**src/rtl/mem_arb_pkg.sv**
```systemverilog
`default_nettype none
// ============================================================================
// Module   : mem_arb_pkg
// Purpose  : Shared types and default widths for the instruction/data TCM
//            port arbiter (mem_port_arbiter).
// Contents : owner_e   - which requester owns the read data returning next
//                        cycle
//            c_def_data_w / c_def_strb_w - default data and byte-strobe widths
//            strb_width() - byte-strobe width for a given data width
// Revision : 1.0 - initial release
// ============================================================================
package mem_arb_pkg;

  localparam int unsigned c_def_data_w = 32;
  localparam int unsigned c_def_strb_w = c_def_data_w / 8;

  // Owner of the response that the memory delivers one cycle after a grant.
  typedef enum logic [1:0] {
    OWN_NONE  = 2'd0,
    OWN_INSTR = 2'd1,
    OWN_DATA  = 2'd2
  } owner_e;

  function automatic int unsigned strb_width(input int unsigned data_w);
    return data_w / 8;
  endfunction

endpackage
`default_nettype wire

```
**src/rtl/mem_port_arbiter_if.sv**
```systemverilog
`default_nettype none
// ============================================================================
// Module   : mem_port_arbiter_if
// Purpose  : Bundles the instruction-fetch port, the data port, the single
//            memory port and the conflict counter of mem_port_arbiter.
// Modports : slave  - the arbiter (consumes requests, drives memory side)
//            master - the environment (pipeline requesters and memory)
// Params   : ADDR_W - address width, DATA_W - data width (strobes DATA_W/8)
// Revision : 1.0 - initial release
// ============================================================================
interface mem_port_arbiter_if
  import mem_arb_pkg::*;
#(
  parameter int unsigned ADDR_W = 32,
  parameter int unsigned DATA_W = c_def_data_w
);
  localparam int unsigned STRB_W = strb_width(DATA_W);

  // Instruction fetch port
  logic              ireq_valid_i;
  logic [ADDR_W-1:0] ireq_addr_i;
  logic              ireq_ready_o;
  logic              iresp_valid_o;
  logic [DATA_W-1:0] iresp_data_o;

  // Data (load/store) port
  logic              dreq_valid_i;
  logic [ADDR_W-1:0] dreq_addr_i;
  logic [STRB_W-1:0] dreq_wr_i;
  logic [DATA_W-1:0] dreq_data_i;
  logic              dreq_ready_o;
  logic              dresp_valid_o;
  logic [DATA_W-1:0] dresp_data_o;

  // Single memory port
  logic [ADDR_W-1:0] mem_addr_o;
  logic [DATA_W-1:0] mem_data_o;
  logic [STRB_W-1:0] mem_wr_o;
  logic [DATA_W-1:0] mem_data_i;

  // Statistics
  logic [31:0]       conflict_cnt_o;

  modport slave (
    input  ireq_valid_i, ireq_addr_i,
    output ireq_ready_o, iresp_valid_o, iresp_data_o,
    input  dreq_valid_i, dreq_addr_i, dreq_wr_i, dreq_data_i,
    output dreq_ready_o, dresp_valid_o, dresp_data_o,
    output mem_addr_o, mem_data_o, mem_wr_o,
    input  mem_data_i,
    output conflict_cnt_o
  );

  modport master (
    output ireq_valid_i, ireq_addr_i,
    input  ireq_ready_o, iresp_valid_o, iresp_data_o,
    output dreq_valid_i, dreq_addr_i, dreq_wr_i, dreq_data_i,
    input  dreq_ready_o, dresp_valid_o, dresp_data_o,
    input  mem_addr_o, mem_data_o, mem_wr_o,
    output mem_data_i,
    input  conflict_cnt_o
  );

endinterface
`default_nettype wire

```
**src/rtl/arb_starve_counter.sv**
```systemverilog
`default_nettype none
// ============================================================================
// Module   : arb_starve_counter
// Purpose  : Counts consecutive cycles in which the instruction port is
//            requesting but not granted. Once the count reaches STARVE_LIMIT,
//            force_grant requests that the next cycle go to the instruction
//            port regardless of data traffic. Used only when the arbiter is
//            built with ARB_STARVE_GUARD_EN.
// Ports    : clk_i, rst_i (async, active-high)
//            ireq_valid  - instruction request present this cycle
//            instr_grant - instruction request granted this cycle
//            force_grant - instruction port must win this cycle
// Revision : 1.0 - initial release
// ============================================================================
module arb_starve_counter #(
  parameter int unsigned STARVE_LIMIT = 4
) (
  input  wire logic clk_i,
  input  wire logic rst_i,
  input  wire logic ireq_valid,
  input  wire logic instr_grant,
  output logic      force_grant
);

  localparam int unsigned CNT_W = $clog2(STARVE_LIMIT + 1);
  localparam logic [CNT_W-1:0] c_limit = CNT_W'(STARVE_LIMIT);

  logic [CNT_W-1:0] r_cnt;

  always_ff @(posedge clk_i or posedge rst_i) begin
    if (rst_i) begin
      r_cnt <= '0;
    end else if (!ireq_valid || instr_grant) begin
      r_cnt <= '0;
    end else if (r_cnt != c_limit) begin
      r_cnt <= r_cnt + 1'b1;
    end
  end

  // The count can only sit at the limit while the fetch is still waiting,
  // but qualifying with ireq_valid keeps a dropped request from winning.
  assign force_grant = ireq_valid && (r_cnt == c_limit);

endmodule
`default_nettype wire

```
**src/rtl/mem_port_arbiter.sv**
```systemverilog
`default_nettype none
// ============================================================================
// Module   : mem_port_arbiter
// Purpose  : Shares one single-ported synchronous byte-strobed TCM between the
//            instruction-fetch and data ports. One grant per cycle, data port
//            has fixed priority; read data returns to its owner one cycle
//            after the grant.
// Ports    : clk_i, rst_i (async, active-high)
//            bus (mem_port_arbiter_if.slave): ireq_*, iresp_*, dreq_*,
//            dresp_*, mem_*, conflict_cnt_o
// Options  : ARB_STARVE_GUARD_EN - after STARVE_LIMIT consecutive denied
//            fetch cycles, the next cycle is granted to the fetch port even
//            when a data request is present.
// Revision : 1.0 - initial release
// ============================================================================
module mem_port_arbiter
  import mem_arb_pkg::*;
#(
  parameter int unsigned ADDR_W       = 32,
  parameter int unsigned DATA_W       = c_def_data_w,
  parameter int unsigned STARVE_LIMIT = 4
) (
  input  wire logic       clk_i,
  input  wire logic       rst_i,
  mem_port_arbiter_if.slave bus
);

  localparam int unsigned STRB_W = strb_width(DATA_W);

  owner_e              r_owner;
  owner_e              w_owner_nxt;
  logic [ADDR_W-1:0]   r_last_addr;
  logic [31:0]         r_conflict_cnt;

  logic                w_force;
  logic                w_igrant;
  logic                w_dgrant;
  logic [ADDR_W-1:0]   w_mem_addr;
  logic [DATA_W-1:0]   w_mem_data;
  logic [STRB_W-1:0]   w_mem_wr;

`ifdef ARB_STARVE_GUARD_EN
  arb_starve_counter #(
    .STARVE_LIMIT (STARVE_LIMIT)
  ) u_starve (
    .clk_i       (clk_i),
    .rst_i       (rst_i),
    .ireq_valid  (bus.ireq_valid_i),
    .instr_grant (w_igrant),
    .force_grant (w_force)
  );
`else
  // Strict data priority; STARVE_LIMIT has no effect in this build.
  assign w_force = 1'b0 & (STARVE_LIMIT == 0);
`endif

  // Grant selection. Everything is held off while reset is asserted so the
  // memory sees no access and the requesters see no acceptance.
  always_comb begin
    w_igrant = 1'b0;
    w_dgrant = 1'b0;
    if (!rst_i) begin
      if (w_force && bus.ireq_valid_i) begin
        w_igrant = 1'b1;
      end else if (bus.dreq_valid_i) begin
        w_dgrant = 1'b1;
      end else if (bus.ireq_valid_i) begin
        w_igrant = 1'b1;
      end
    end
  end

  // Memory-side drive and next response owner.
  always_comb begin
    w_mem_addr  = r_last_addr;
    w_mem_data  = '0;
    w_mem_wr    = '0;
    w_owner_nxt = OWN_NONE;
    if (rst_i) begin
      w_mem_addr = '0;
    end else if (w_dgrant) begin
      w_mem_addr  = bus.dreq_addr_i;
      w_mem_data  = bus.dreq_data_i;
      w_mem_wr    = bus.dreq_wr_i;
      // Stores produce no response.
      w_owner_nxt = (bus.dreq_wr_i == '0) ? OWN_DATA : OWN_NONE;
    end else if (w_igrant) begin
      w_mem_addr  = bus.ireq_addr_i;
      w_owner_nxt = OWN_INSTR;
    end
  end

  always_ff @(posedge clk_i or posedge rst_i) begin
    if (rst_i) begin
      r_owner     <= OWN_NONE;
      r_last_addr <= '0;
    end else begin
      r_owner     <= w_owner_nxt;
      r_last_addr <= w_mem_addr;
    end
  end

  always_ff @(posedge clk_i or posedge rst_i) begin
    if (rst_i) begin
      r_conflict_cnt <= '0;
    end else if (bus.ireq_valid_i && bus.dreq_valid_i && (r_conflict_cnt != '1)) begin
      r_conflict_cnt <= r_conflict_cnt + 32'd1;
    end
  end

  assign bus.ireq_ready_o   = w_igrant;
  assign bus.dreq_ready_o   = w_dgrant;
  assign bus.mem_addr_o     = w_mem_addr;
  assign bus.mem_data_o     = w_mem_data;
  assign bus.mem_wr_o       = w_mem_wr;

  // The memory returns data one cycle after the address; r_owner says whose
  // it is. Both data outputs follow the memory, only the valid is steered.
  assign bus.iresp_valid_o  = (r_owner == OWN_INSTR);
  assign bus.dresp_valid_o  = (r_owner == OWN_DATA);
  assign bus.iresp_data_o   = bus.mem_data_i;
  assign bus.dresp_data_o   = bus.mem_data_i;

  assign bus.conflict_cnt_o = r_conflict_cnt;

endmodule
`default_nettype wire

```
**src/flat_wrapper.sv**
```systemverilog
// flat-port wrapper written by rule: the top's interface ports become plain ports
module mem_port_arbiter_flat import mem_arb_pkg::*;
#(
  parameter int unsigned ADDR_W       = 32,
  parameter int unsigned DATA_W       = c_def_data_w,
  parameter int unsigned STARVE_LIMIT = 4
)
  (clk_i, rst_i, bus_ireq_valid_i, bus_ireq_addr_i, bus_ireq_ready_o, bus_iresp_valid_o, bus_iresp_data_o, bus_dreq_valid_i, bus_dreq_addr_i, bus_dreq_wr_i, bus_dreq_data_i, bus_dreq_ready_o, bus_dresp_valid_o, bus_dresp_data_o, bus_mem_addr_o, bus_mem_data_o, bus_mem_wr_o, bus_mem_data_i, bus_conflict_cnt_o);
  mem_port_arbiter_if #(.ADDR_W(ADDR_W), .DATA_W(DATA_W)) bus_i ();
  input  wire logic clk_i;
  input  wire logic rst_i;
  input wire logic [$bits(bus_i.ireq_valid_i)-1:0] bus_ireq_valid_i;
  input wire logic [$bits(bus_i.ireq_addr_i)-1:0] bus_ireq_addr_i;
  output wire logic [$bits(bus_i.ireq_ready_o)-1:0] bus_ireq_ready_o;
  output wire logic [$bits(bus_i.iresp_valid_o)-1:0] bus_iresp_valid_o;
  output wire logic [$bits(bus_i.iresp_data_o)-1:0] bus_iresp_data_o;
  input wire logic [$bits(bus_i.dreq_valid_i)-1:0] bus_dreq_valid_i;
  input wire logic [$bits(bus_i.dreq_addr_i)-1:0] bus_dreq_addr_i;
  input wire logic [$bits(bus_i.dreq_wr_i)-1:0] bus_dreq_wr_i;
  input wire logic [$bits(bus_i.dreq_data_i)-1:0] bus_dreq_data_i;
  output wire logic [$bits(bus_i.dreq_ready_o)-1:0] bus_dreq_ready_o;
  output wire logic [$bits(bus_i.dresp_valid_o)-1:0] bus_dresp_valid_o;
  output wire logic [$bits(bus_i.dresp_data_o)-1:0] bus_dresp_data_o;
  output wire logic [$bits(bus_i.mem_addr_o)-1:0] bus_mem_addr_o;
  output wire logic [$bits(bus_i.mem_data_o)-1:0] bus_mem_data_o;
  output wire logic [$bits(bus_i.mem_wr_o)-1:0] bus_mem_wr_o;
  input wire logic [$bits(bus_i.mem_data_i)-1:0] bus_mem_data_i;
  output wire logic [$bits(bus_i.conflict_cnt_o)-1:0] bus_conflict_cnt_o;
  assign bus_i.ireq_valid_i = bus_ireq_valid_i;
  assign bus_i.ireq_addr_i = bus_ireq_addr_i;
  assign bus_ireq_ready_o = bus_i.ireq_ready_o;
  assign bus_iresp_valid_o = bus_i.iresp_valid_o;
  assign bus_iresp_data_o = bus_i.iresp_data_o;
  assign bus_i.dreq_valid_i = bus_dreq_valid_i;
  assign bus_i.dreq_addr_i = bus_dreq_addr_i;
  assign bus_i.dreq_wr_i = bus_dreq_wr_i;
  assign bus_i.dreq_data_i = bus_dreq_data_i;
  assign bus_dreq_ready_o = bus_i.dreq_ready_o;
  assign bus_dresp_valid_o = bus_i.dresp_valid_o;
  assign bus_dresp_data_o = bus_i.dresp_data_o;
  assign bus_mem_addr_o = bus_i.mem_addr_o;
  assign bus_mem_data_o = bus_i.mem_data_o;
  assign bus_mem_wr_o = bus_i.mem_wr_o;
  assign bus_i.mem_data_i = bus_mem_data_i;
  assign bus_conflict_cnt_o = bus_i.conflict_cnt_o;
  mem_port_arbiter #(.ADDR_W(ADDR_W), .DATA_W(DATA_W), .STARVE_LIMIT(STARVE_LIMIT)) u_core (.clk_i(clk_i), .rst_i(rst_i), .bus(bus_i));
endmodule
```
**config.mk**
```make
export PLATFORM = ihp-sg13g2
export DESIGN_NAME = mem_port_arbiter_flat
export DESIGN_NICKNAME = d
export VERILOG_FILES = /design/src/rtl/mem_arb_pkg.sv /design/src/rtl/mem_port_arbiter_if.sv /design/src/rtl/arb_starve_counter.sv /design/src/rtl/mem_port_arbiter.sv /design/src/flat_wrapper.sv
export SDC_FILE = /design/constraint.sdc
export NUM_CORES = 1
export LEC_CHECK = 0
export BUFFER_PORTS_ARGS = -buffer_cell sg13g2_buf_2
export CAP_MARGIN = 20
export CELL_PAD_IN_SITES_DETAIL_PLACEMENT = 0
export CELL_PAD_IN_SITES_GLOBAL_PLACEMENT = 1
export CORE_MARGIN = 22
export CORE_UTILIZATION = 29
export CTS_BUF_LIST = sg13g2_buf_8
export DETAILED_ROUTE_END_ITERATION = 16
export PLACE_DENSITY = 0.86
export SYNTH_ARGS = -nofsm -noshare
export SYNTH_HDL_FRONTEND = slang
export SYNTH_SLANG_ARGS = --single-unit
```
**constraint.sdc**
```tcl
create_clock -name clk_i -period 2.8 [get_ports clk_i]
set_clock_uncertainty 0.2 [all_clocks]
set_input_delay 0.14 -clock clk_i [delete_from_list [all_inputs] [get_ports clk_i]]
set_output_delay 0.14 -clock clk_i [all_outputs]
set_load 0.02 [all_outputs]
```
# --- Word-level counts from Yosys, hierarchy flattened ---
# Index checks and enable logic that the tools add are counted.
# W data, S select, Z words.
totals:
  register_bits: 66
  rom_bits: 0
  ram_bits: 0
  latchBits: 0
  output_inout_bits: 168
  inputBits: 136
  mem_count: 0
classes:
  bitwise: 0
  n_mux: 16
  div: 0
  n_reduce_logical: 3
  order_cmp: 0
  mul: 0
  shifts: 0
  add_sub_neg: 1
  eq_ne: 3
op_table:
  columns: ["operator", "count"]
  rows:
  - ["$mux W32", 5]
  - ["$add A32 B1 Y32 const B", 1]
  - ["$ne A32 B32 Y1 const B", 1]
  - ["$mux W4", 2]
  - ["$mux W1", 6]
  - ["$mux W2", 3]
  - ["$logic_not A4 Y1", 1]
  - ["$eq A2 B1 Y1 const B", 1]
  - ["$eq A2 B2 Y1 const B", 1]
  - ["$logic_and A1 B1 Y1", 2]

# --- Longest topological paths before layout ---
# Gate-level depths: netlist of run 1.
logic_depth:
  ltp_word: 6
  mapped_depth: 7
  mapped_depth_nobuf: 5

# --- Worst setup path after synthesis of run 1 ---
# No wires, ideal clock.
synth_timing:
  path_kind: "register to register"
  startpoint: "reg u_core.r_conflict_cnt[17] (netlist: u_core.bus.conflict_cnt_o[17])"
  endpoint: "reg u_core.r_conflict_cnt[30] (netlist: u_core.bus.conflict_cnt_o[30])"
  setup_time_ns: 0.122
  arrival_ns: 1.218
  required_ns: 2.478
  path_buffers: 1
  synth_period_minus_slack_ns: 1.540
  stages_incl_launch_ff: 7
  path_slack_ns: 1.260
  cell_sequence: "dfrbpq_1 -> nand4_1 -> nor4_1 -> and2_1 -> buf_8 -> and4_1 -> mux2_1"
synth_via:
  elab_chain_cells: 2
synth_lines:
  columns: ["item", "line", "rtl"]
  rows:
  - ["start, declared", "mem_port_arbiter.sv:33", "logic [31:0] r_conflict_cnt;"]
  - ["start signal, assigned", "mem_port_arbiter.sv:107", "r_conflict_cnt <= r_conflict_cnt + 32'd1;"]
  - ["branches (longest 2 deep; another with $add A32 B1 Y32)", null, null]
# Parallel ways; which one is timed is not known.
# A chain may end at the register's enable or synchronous reset.

# --- Final worst setup path of run 1 ---
layout_timing:
  startpoint: "in bus_ireq_valid_i"
  endpoint: "out bus_mem_addr_o[6]"
layout_via:
  elab_chain_cells: 6
layout_lines:
  columns: ["item", "line", "rtl"]
  rows:
  - ["start, declared", "flat_wrapper.sv:12", "input wire logic [$bits(bus_i.ireq_valid_i)-1:0] bus_ireq_valid_i;"]
  - ["$mux W1", "mem_port_arbiter.sv:67", "end else if (bus.ireq_valid_i) begin"]
  - ["$mux W1", "mem_port_arbiter.sv:65", "end else if (bus.dreq_valid_i) begin"]
  - ["$mux W1", "mem_port_arbiter.sv:62", "if (!rst_i) begin"]
  - ["$mux W32", "mem_port_arbiter.sv:87", "end else if (w_igrant) begin"]
  - ["$mux W32", "mem_port_arbiter.sv:81", "end else if (w_dgrant) begin"]
  - ["$mux W32", "mem_port_arbiter.sv:79", "if (rst_i) begin"]
  - ["end, declared", "flat_wrapper.sv:24", "output wire logic [$bits(bus_i.mem_addr_o)-1:0] bus_mem_addr_o;"]
# No other way between the ends.

==> results.cfg, run 1 <==
[outcome]
outcome = complete, but fails checks
violations = fanout limit

[clocking]
clk_latency_ns = 0.23
cts-resized-gates = 0
clk_pin_slew_ns = 0.03
numCtsBuffers = 17
cts_max_path_buffers = 2
htreeDepth = 4
tritoncts = done
clock-sinks = 66
cts_root_buf = buf_8

[layout]
finalCoreUtilization_pct = 42.6
layout-drive-gt1-share_pct = 31.5
n_antenna_cell = 0
nets = 855
area_growth_pct = 44.1

[worst_hold_path]
hold_path_class = in -> reg

[placement]
io_buffers = 207
dp.final_hpwl_mm = 15.4
place.gp.congestion = 0.622

[route]
drt-total-wl_mm = 19.2
wl_metal2_mm = 10.1
dr_wl_metal4_um = 287
ant_nets = 0
dr.pass1.iters = 4
drcViolationCount = 0
vias = 3800
viasPerCell = 5.20
drt_iter0_drc = 161
dr_wl_metal3_mm = 8.81
avgRoutedWirePerCell_um = 26.3

[worst_setup_path]
cpLargestDelayFamily = buffers and inverters
critPathCaptureType = output pin
critPathLaunchType = input port
cpMostUsedCell = buf_1
required_ns = 2.46
cpMaxStageDelayCell = dlygate4sd3_1
worstPathMaxFanout = 8
path_cells = buf_2 -> buf_1 -> inv_1 -> buf_1 -> buf_1 -> nand2_1 -> a21oi_1 -> a21oi_1 -> dlygate4sd3_1 -> nor2_1 -> buf_2
crit_path_max_incr_delay_ns = 0.39
criticalPathCategory = in -> out
path_buf_inv = 7
worstPathArrival_ns = 1.73

[yosys]
syn-cell-area_mm2 = 0.00684
synth-seq-cells = 66
avgSynthCellArea_um2 = 14.4
ys.flop_type = dfrbpq_1
seq_area_frac_synth_pct = 47.2
yosysWarnings = 1
syn_inst = 475
syn_nets = 611
synth.distinct_cells = 27

[grt]
grt_max_degree = 17
grt_pass1_wl_mm = 28.5
antenna_found_initial = 0
grt_overflow = 0
grt_pass1_vias = 3981
grt_usage_pct = 6.58

[sta]
finalCritPeriodShare_pct = 74.0
rsz0062_at_grt = false
final.setup.tns_ns = 0
drv_fanout = 1
finalCriticalPeriod_ns = 2.07
worstMarginPinSlew_ns = 0.425
slew-limit-headroom_pct = 83.1
slew_violations = 0
setup-violations-final = 0
hold_viol_final = 0
clock.fmax_mhz = 483

[die]
core_area_mm2 = 0.0232
rows = 40
dieHeight_um = 198
initial_core_util_pct = 29.6
die_area_mm2 = 0.0391
die_w_um = 198
nWellTaps = 0
io_pins = 304

[power_and_ir_drop]
power_leakage_nw = 902
ir_drop_mv = 3.64
p_per_area_mw_per_mm2 = 256

[job]
cap_violations = 0
## registers in the layout, indices dropped and copies added (netlist names)
register / flops
u_core.r_owner: 2
u_core.r_last_addr: 32
u_core.bus.conflict_cnt_o: 32
## layout make-up
cell class	count	area, um^2
sequential	66	3230
multi-input combinational	311	2860
clock inverter	14	76.2
inverter	8	43.5
clock buffer	17	401
fill	1420	13300
timing repair buffer	315	3250
## stage by stage
step	hold slack [ns]	instances	instance area, um^2	total power [W]	setup WS, ns
global placement	0.0800	635	8320	0.00172	1.05
global route	0.0303	731	9860	0.00262	0.508
CTS	0.000474	731	9860	0.00254	0.694
detailed placement	0.0801	635	8320	0.00173	1.07
finish	0.00635	731	9860	0.00252	0.729
floorplan	0.0609	475	6840	0.00161	0.796
## repair_timing
action                                 CTS  global route
endpoints found under the hold margin   33             0
hold buffers                            65             0
setup buffers                            0             0
## report_power, final
group	switching [W]	internal [W]
Combinational	0.000191	0.000197
Clock	0.000282	0.000456
Sequential	0.0000394	0.00136
## layout by cell type (no fill, tap or decap), drive strengths merged
cell         instances
nand4               14
o21ai                1
xor2                 6
nor3                 9
buf                267
a21oi               73
and3                 5
nor2                42
nor2b                3
nand2b               2
inv                 22
nand3               14
dlygate4sd3         65
and4                 3
xnor2               14
nand2               76
dfrbpq              66
a21o                 2
nor4                 4
mux2                 3
and2                39
or3                  1
## routing by layer
metal   vias to the layer above  part of all wire (%)  GRT usage, %
Metal1                     2062                     -             -
Metal2                     1674                    53          16.2
Metal3                       64                    46          10.6
Metal4                        0                   1.5         0.264
Metal5                        -                     0             0
## tightest hold or removal path, stage by stage
cell and delay, ns:
buf_2 0.06, nand2_1 0.04, a21oi_1 0.06, a21oi_1 0.05, nor2_1 0.05
## path summary, 6_finish.rpt
kind | start | to | slack [ns] | depth (start not counted)
max | bus_ireq_valid_i | bus_mem_addr_o[6] | 0.73 | 11
max reg2reg | u_core.bus.conflict_cnt_o[17] | u_core.bus.conflict_cnt_o[10] | 1.09 | 6
max in group asynchronous | rst_i | u_core.bus.conflict_cnt_o[23] | 1.59 | 5
min | bus_ireq_addr_i[26] | u_core.r_last_addr[26] | 0.006 | 5
min reg2reg | u_core.bus.conflict_cnt_o[20] | u_core.bus.conflict_cnt_o[20] | 0.10 | 1
min in group asynchronous | rst_i | u_core.r_last_addr[20] | 0.07 | 2
## synthesized netlist by cell type (3+ instances only)
library cell   n  area share, %
dfrbpq_1      66             47
nor2_1        42            4.5
xor2_1         6            1.3
and2_1        39            5.2
a21oi_1       73            9.7
nor2b_1        3           0.40
nand3_1       14            1.9
and3_1         5           0.93
buf_8          3            1.0
xnor2_1       14            3.0
nor3_1         6           0.80
mux2_1         3           0.80
nand4_1       14            2.2
buf_1         85            9.0
nor3_2         3           0.72
inv_1          8           0.64
nor4_1         3           0.48
nand2_1       76            8.1
## kinds of logic (layout without fill, tap and decap cells)
kind of cell	after synthesis	in the layout	share of synthesized area (%)
compound gates	76	76	10.2
xor+xnor	20	20	4.24
buf+inv	98	354	11.0
flops	66	66	47.2
mux	3	3	0.795
simple gates	212	212	26.5
(Power assumes the default switching activity.)
==> run 2, diff against run 1 <==
==> constraint.sdc (replaced) <==
create_clock -name clk_i -period 1.92 [get_ports clk_i]
set_clock_uncertainty 0.2 [all_clocks]
set_input_delay 0.096 -clock clk_i [delete_from_list [all_inputs] [get_ports clk_i]]
set_output_delay 0.096 -clock clk_i [all_outputs]
set_load 0.02 [all_outputs]
==> run 2 against run 1 <==
  * The flow still finishes with violations (fanout limit)
  * Count of clock-buffer cells in the layout stayed put
  * Sequential power up 46%
  * Sequential cell count unchanged
  * Non-clock buffer count is 42 higher
  * Global-route usage rose by 1.1 points
  * Final cell count is 5.7% higher
  * Register-to-register slack worse by 0.85 ns
  * Sequential share of layout area fell by 2.1 points
  * Setup slack got worse by 0.62 ns
  * First-iteration DRC count up 8.7%
  * Clock power up 46%
  * Critical path depth fell by 1
  * Critical endpoint is now u_core.r_last_addr[31]
  * Largest power group unchanged
  * Highest routed layer unchanged
==> results.cfg, run 2 (synthesis results as in run 1) <==
[die]
die_w_um = 198
dieHeight_um = 198
die_area_mm2 = 0.0391
core_area_mm2 = 0.0232
rows = 40
nWellTaps = 0
io_pins = 304
initial_core_util_pct = 29.6

[worst_setup_path]
crit_path_max_incr_delay_ns = 0.41
r2r_setup_slack_ns = 0.24
critPathLaunchType = input port
path_cells = buf_2 -> buf_1 -> buf_2 -> buf_1 -> nand2_1 -> a21oi_1 -> a21oi_1 -> dlygate4sd3_1 -> nor2_1 -> dlygate4sd3_1
path_buf_inv = 6
cpLargestDelayFamily = buffers and inverters
worstReg2RegEnd = u_core.bus.conflict_cnt_o[11]
rr_worst_depth = 6
criticalPathCategory = in -> reg
cpMaxStageDelayCell = dlygate4sd3_1
critPathCaptureType = flop
worstPathMaxFanout = 8
worstPathArrival_ns = 1.72
r2r-start = u_core.bus.conflict_cnt_o[19]
required_ns = 1.83

[layout]
final_common_cell = buf_2
nFillCells = 1393
layout-drive-gt1-share_pct = 30.3
nets = 897
stdcell_area_mm2 = 0.0105
n_antenna_cell = 0
layout.cells.non_filler = 773
finalCoreUtilization_pct = 45.5
seq_area_mm2 = 0.00323
area_growth_pct = 53.8
multiInputGateArea_mm2 = 0.00286
layout_common_cells = buf_2, dlygate4sd3_1, nand2_1

[outcome]
outcome = complete, but fails checks
violations = fanout limit

[grt]
grt_overflow = 0
grt_max_degree = 17
grt_pass1_vias = 4191
grt_usage_pct = 7.65
grt_pass1_wl_mm = 32.7
antenna_found_initial = 0

[route]
drcViolationCount = 0
vias = 4087
dr.pass1.iters = 4
avgRoutedWirePerCell_um = 28.8
dr_wl_metal3_mm = 10.1
wl_metal2_mm = 11.9
viasPerCell = 5.29
drt-total-wl_mm = 22.3
ant_nets = 0
drt_iter0_drc = 175
dr_wl_metal4_um = 312

[sta]
fin_ws_ns = 0.106
clock.fmax_mhz = 551
finalCriticalPeriod_ns = 1.81
slew_violations = 0
rsz0062_at_grt = false
drv_fanout = 1
worstMarginPinSlew_ns = 0.424
setup-violations-final = 0
hold_viol_final = 0
final.setup.tns_ns = 0
slew-limit-headroom_pct = 83.1
finalCritPeriodShare_pct = 94.5

[clocking]
cts_root_buf = buf_8
htreeDepth = 4
numCtsBuffers = 17
clock-sinks = 66
tritoncts = done
cts_max_path_buffers = 2
clk_latency_ns = 0.23
clk_pin_slew_ns = 0.03

[power_and_ir_drop]
power_frac_seq_pct = 53.6
p_per_area_mw_per_mm2 = 360
clock_power_share_pct = 28.5
power.switching_w = 0.000817
power_leakage_nw = 872
p_int_w = 0.00297
swShare_pct = 21.5
ir_drop_mv = 3.62
pwr-share-comb_pct = 17.9

[placement]
postPlaceCellArea_mm2 = 0.00835
place.gp.congestion = 0.626
pre_cts_ws_ns = 0.278
dp.cells = 638
dp.final_hpwl_mm = 15.6
io_buffers = 207

[worst_hold_path]
hold_path_class = in -> reg
worstHoldPathCells = 3
hold_end = u_core.bus.conflict_cnt_o[1]
worstHoldStart = bus_ireq_valid_i

[job]
cap_violations = 0
run 2: worst max-delay path by stage:
stage / startpoint / to / slack (ns) / depth (start not counted)
finish: bus_ireq_valid_i / u_core.r_last_addr[31] / 0.11 / 10
global route: bus_ireq_valid_i / u_core.r_last_addr[0] / 0.01 / 10
CTS: bus_ireq_valid_i / u_core.r_last_addr[31] / 0.10 / 10
detailed placement: u_core.bus.conflict_cnt_o[19] / u_core.bus.conflict_cnt_o[11] / 0.28 / 6
global placement: u_core.bus.conflict_cnt_o[17] / u_core.bus.conflict_cnt_o[11] / 0.31 / 6
floorplan: u_core.bus.conflict_cnt_o[17] / u_core.bus.conflict_cnt_o[30] / 0.38 / 6
run 2: power by group through the flow:
stage	Combinational, W	Clock [W]	Sequential (W)
after floorplan	0.000273	0	0.00207
after global routing	0.000733	0.00116	0.00204
after CTS	0.000677	0.00110	0.00203
after detailed placement	0.000473	0	0.00205
final	0.000679	0.00108	0.00203
after global placement	0.000472	0	0.00204
run 2: per-stage QoR:
step / hold WS (ns) / power, W
after floorplan: 0.0169 / 0.00234
after global placement: -0.00789 / 0.00251
after detailed placement: -0.00789 / 0.00252
after CTS: 0.00186 / 0.00380
after global routing: 0.0239 / 0.00393
final: 0.0130 / 0.00379
run 2: worst min-delay path, delay by kind of cell:
kind                   cells  cell delay, ns
buffers and inverters      1            0.08
and+or+nand+nor            1            0.09
muxes                      1            0.11
run 2: metal layers:
layer / vias to the layer above / part of all wire, % / global-route usage, %
Metal5: - / 0 / 0
Metal1: 2139 / - / -
Metal2: 1875 / 53 / 19.4
Metal3: 73 / 45 / 11.9
Metal4: 0 / 1.4 / 0.0802
run 2: final cells by class:
class,instances,area share [%]
inverters,8,0.448
flip-flops and latches,66,30.7
repair buffers,357,37.2
clock buffers,17,3.81
multi-input cells,311,27.1
clock inverters,14,0.724
run 2: repair_timing:
action,CTS,global route
hold buffers,104,0
gates resized for setup,0,3
setup buffers,0,0
endpoints found under the setup margin,0,14
hold endpoints to repair,102,0
==> run 3, diff against run 2 <==
==> constraint.sdc (replaced) <==
create_clock -name clk_i -period 1.92 [get_ports clk_i]
set_clock_uncertainty 0.2 [all_clocks]
set_input_delay 0.096 -clock clk_i [delete_from_list [all_inputs] [get_ports clk_i]]
set_output_delay 0.096 -clock clk_i [all_outputs]
set_load 0.05 [all_outputs]
==> run 3 against run 2 <==
  * The flow still finishes with violations (fanout limit)
  * Sequential power about the same
  * Register-to-register slack got worse by 0.06 ns
  * Final cell count shrank 0.52%
  * Setup slack improved by 0.031 ns
  * Total power is 5.4% higher
  * Final area decreased by 0.50%
  * Die area is the same
  * Sequential cell count unchanged
  * Critical path type is now in -> out
  * Highest routed layer unchanged
==> results.cfg, run 3 (synthesis results as in run 1) <==
[clocking]
clk_pin_slew_ns = 0.03
clock-sinks = 66
numCtsBuffers = 17
tritoncts = done
cts_max_path_buffers = 2
htreeDepth = 4
clk_latency_ns = 0.22
cts_root_buf = buf_8

[sta]
slew_violations = 0
fin_ws_ns = 0.136
drv_fanout = 1
worstMarginPinSlew_ns = 0.480
rsz0062_at_grt = false
final.setup.tns_ns = 0
finalCriticalPeriod_ns = 1.78
hold_viol_final = 0
setup-violations-final = 0
slew-limit-headroom_pct = 80.9
clock.fmax_mhz = 561
finalCritPeriodShare_pct = 92.9

[power_and_ir_drop]
power_leakage_nw = 875
p_per_area_mw_per_mm2 = 381
power_w = 0.00400
ir_drop_mv = 6.90

[layout]
finalCoreUtilization_pct = 45.3
area_growth_pct = 53.1
layout-drive-gt1-share_pct = 30.7
seq_area_mm2 = 0.00323
final_common_cell = buf_2
nets = 893
layout.cells.non_filler = 769
n_antenna_cell = 0
nFillCells = 1395
multiInputGateArea_mm2 = 0.00286
layout_common_cells = buf_2, dlygate4sd3_1, nand2_1

[die]
nWellTaps = 0
core_area_mm2 = 0.0232
die_w_um = 198
initial_core_util_pct = 29.6
die_area_mm2 = 0.0391
dieHeight_um = 198
io_pins = 304
rows = 40

[grt]
grt_pass1_wl_mm = 32.3
grt_overflow = 0
antenna_found_initial = 0
grt_usage_pct = 7.51
grt_max_degree = 17
grt_pass1_vias = 4283

[worst_hold_path]
hold_end = u_core.bus.conflict_cnt_o[2]
worstHoldPathCells = 4
worstHoldStart = bus_ireq_valid_i
hold_path_class = in -> reg

[outcome]
violations = fanout limit
outcome = complete, but fails checks

[route]
viasPerCell = 5.21
ant_nets = 0
drt_iter0_drc = 225
top_layer_used = Metal4
wl_metal2_mm = 11.7
dr_wl_metal3_mm = 9.91
dr.pass1.iters = 4
drcViolationCount = 0
drt-total-wl_mm = 22.1
dr_wl_metal4_um = 499
avgRoutedWirePerCell_um = 28.8
vias = 4007

[job]
cap_violations = 0

[placement]
pre_cts_ws_ns = 0.207
dp.final_hpwl_mm = 15.5
dp.cells = 637
io_buffers = 207
place.gp.congestion = 0.621

[worst_setup_path]
cpMostUsedCell = buf_2
worstPathMaxFanout = 8
worstPathArrival_ns = 1.49
critPathLaunchType = input port
cpMaxStageDelayCell = dlygate4sd3_1
critPathCaptureType = output pin
required_ns = 1.62
path_cells = buf_2 -> buf_2 -> buf_1 -> buf_1 -> a21oi_1 -> dlygate4sd3_1 -> nor2_1 -> buf_2
crit_path_max_incr_delay_ns = 0.39
r2r-start = u_core.bus.conflict_cnt_o[19]
rr_worst_depth = 6
criticalPathCategory = in -> out
r2r_setup_slack_ns = 0.18
worstReg2RegEnd = u_core.bus.conflict_cnt_o[11]
run 3: cell count changes in the layout (fill, tap and decap cells not counted):
cell,change
inv_1,+1
buf_2,+3
buf_1,-4
inv_2,-1
dlygate4sd3_1,-3
run 3: how the worst max path moves through the flow:
| stage | start | end | slack (ns) | cells after the start |
|---|---|---|---|---|
| 2_1_floorplan | u_core.bus.conflict_cnt_o[18] | u_core.bus.conflict_cnt_o[30] | 0.26 | 6 |
| 3_3_place_gp | u_core.bus.conflict_cnt_o[17] | u_core.bus.conflict_cnt_o[11] | 0.25 | 6 |
| 3_5_place_dp | u_core.bus.conflict_cnt_o[19] | u_core.bus.conflict_cnt_o[11] | 0.21 | 6 |
| 4_1_cts | bus_ireq_valid_i | bus_mem_addr_o[29] | 0.02 | 10 |
| 5_1_grt | bus_dreq_valid_i | bus_mem_addr_o[11] | 0.01 | 8 |
| 6_report | bus_dreq_valid_i | bus_mem_addr_o[11] | 0.14 | 8 |
run 3: layout make-up:
class,count,area share [%]
clock inverters,14,0.727
inverters,8,0.433
clock buffers,17,3.83
flip-flops and latches,66,30.9
repair buffers,353,36.9
multi-input cells,311,27.3
run 3: report_power, final:
part	switching, W	internal (W)	total, W
logic	0.000549	0.000333	0.000882
registers	0.0000553	0.00198	0.00203
clock network	0.000417	0.000665	0.00108
total	0.00102	0.00297	0.00400
run 3: timing repair:
item                                    CTS  global route
setup buffers                             0             0
endpoints found under the setup margin    0            10
hold buffers                            101             0
endpoints found under the hold margin   100             0
gates resized for setup                   0             5
run 3: worst max-delay path: cells and delay by family:
family / cells / cell delay, ns
AOI/OAI and AO/OA: 1 / 0.09
buffers and inverters: 6 / 1.18
and+or+nand+nor: 1 / 0.11
run 3: per-stage QoR:
stage	hold slack [ns]	area, um^2
floorplan	0.0169	6850
global placement	-0.00773	8340
detailed placement	-0.00773	8340
CTS	0.0325	10500
global route	0.0708	10500
finish	0.0406	10500
run 3: layer usage:
| metal | GRT usage [%] | vias to the layer above |
|---|---|---|
| Metal5 | 0 | - |
| Metal4 | 0.0917 | 0 |
| Metal3 | 11.9 | 65 |
| Metal2 | 18.8 | 1804 |
| Metal1 | - | 2138 |
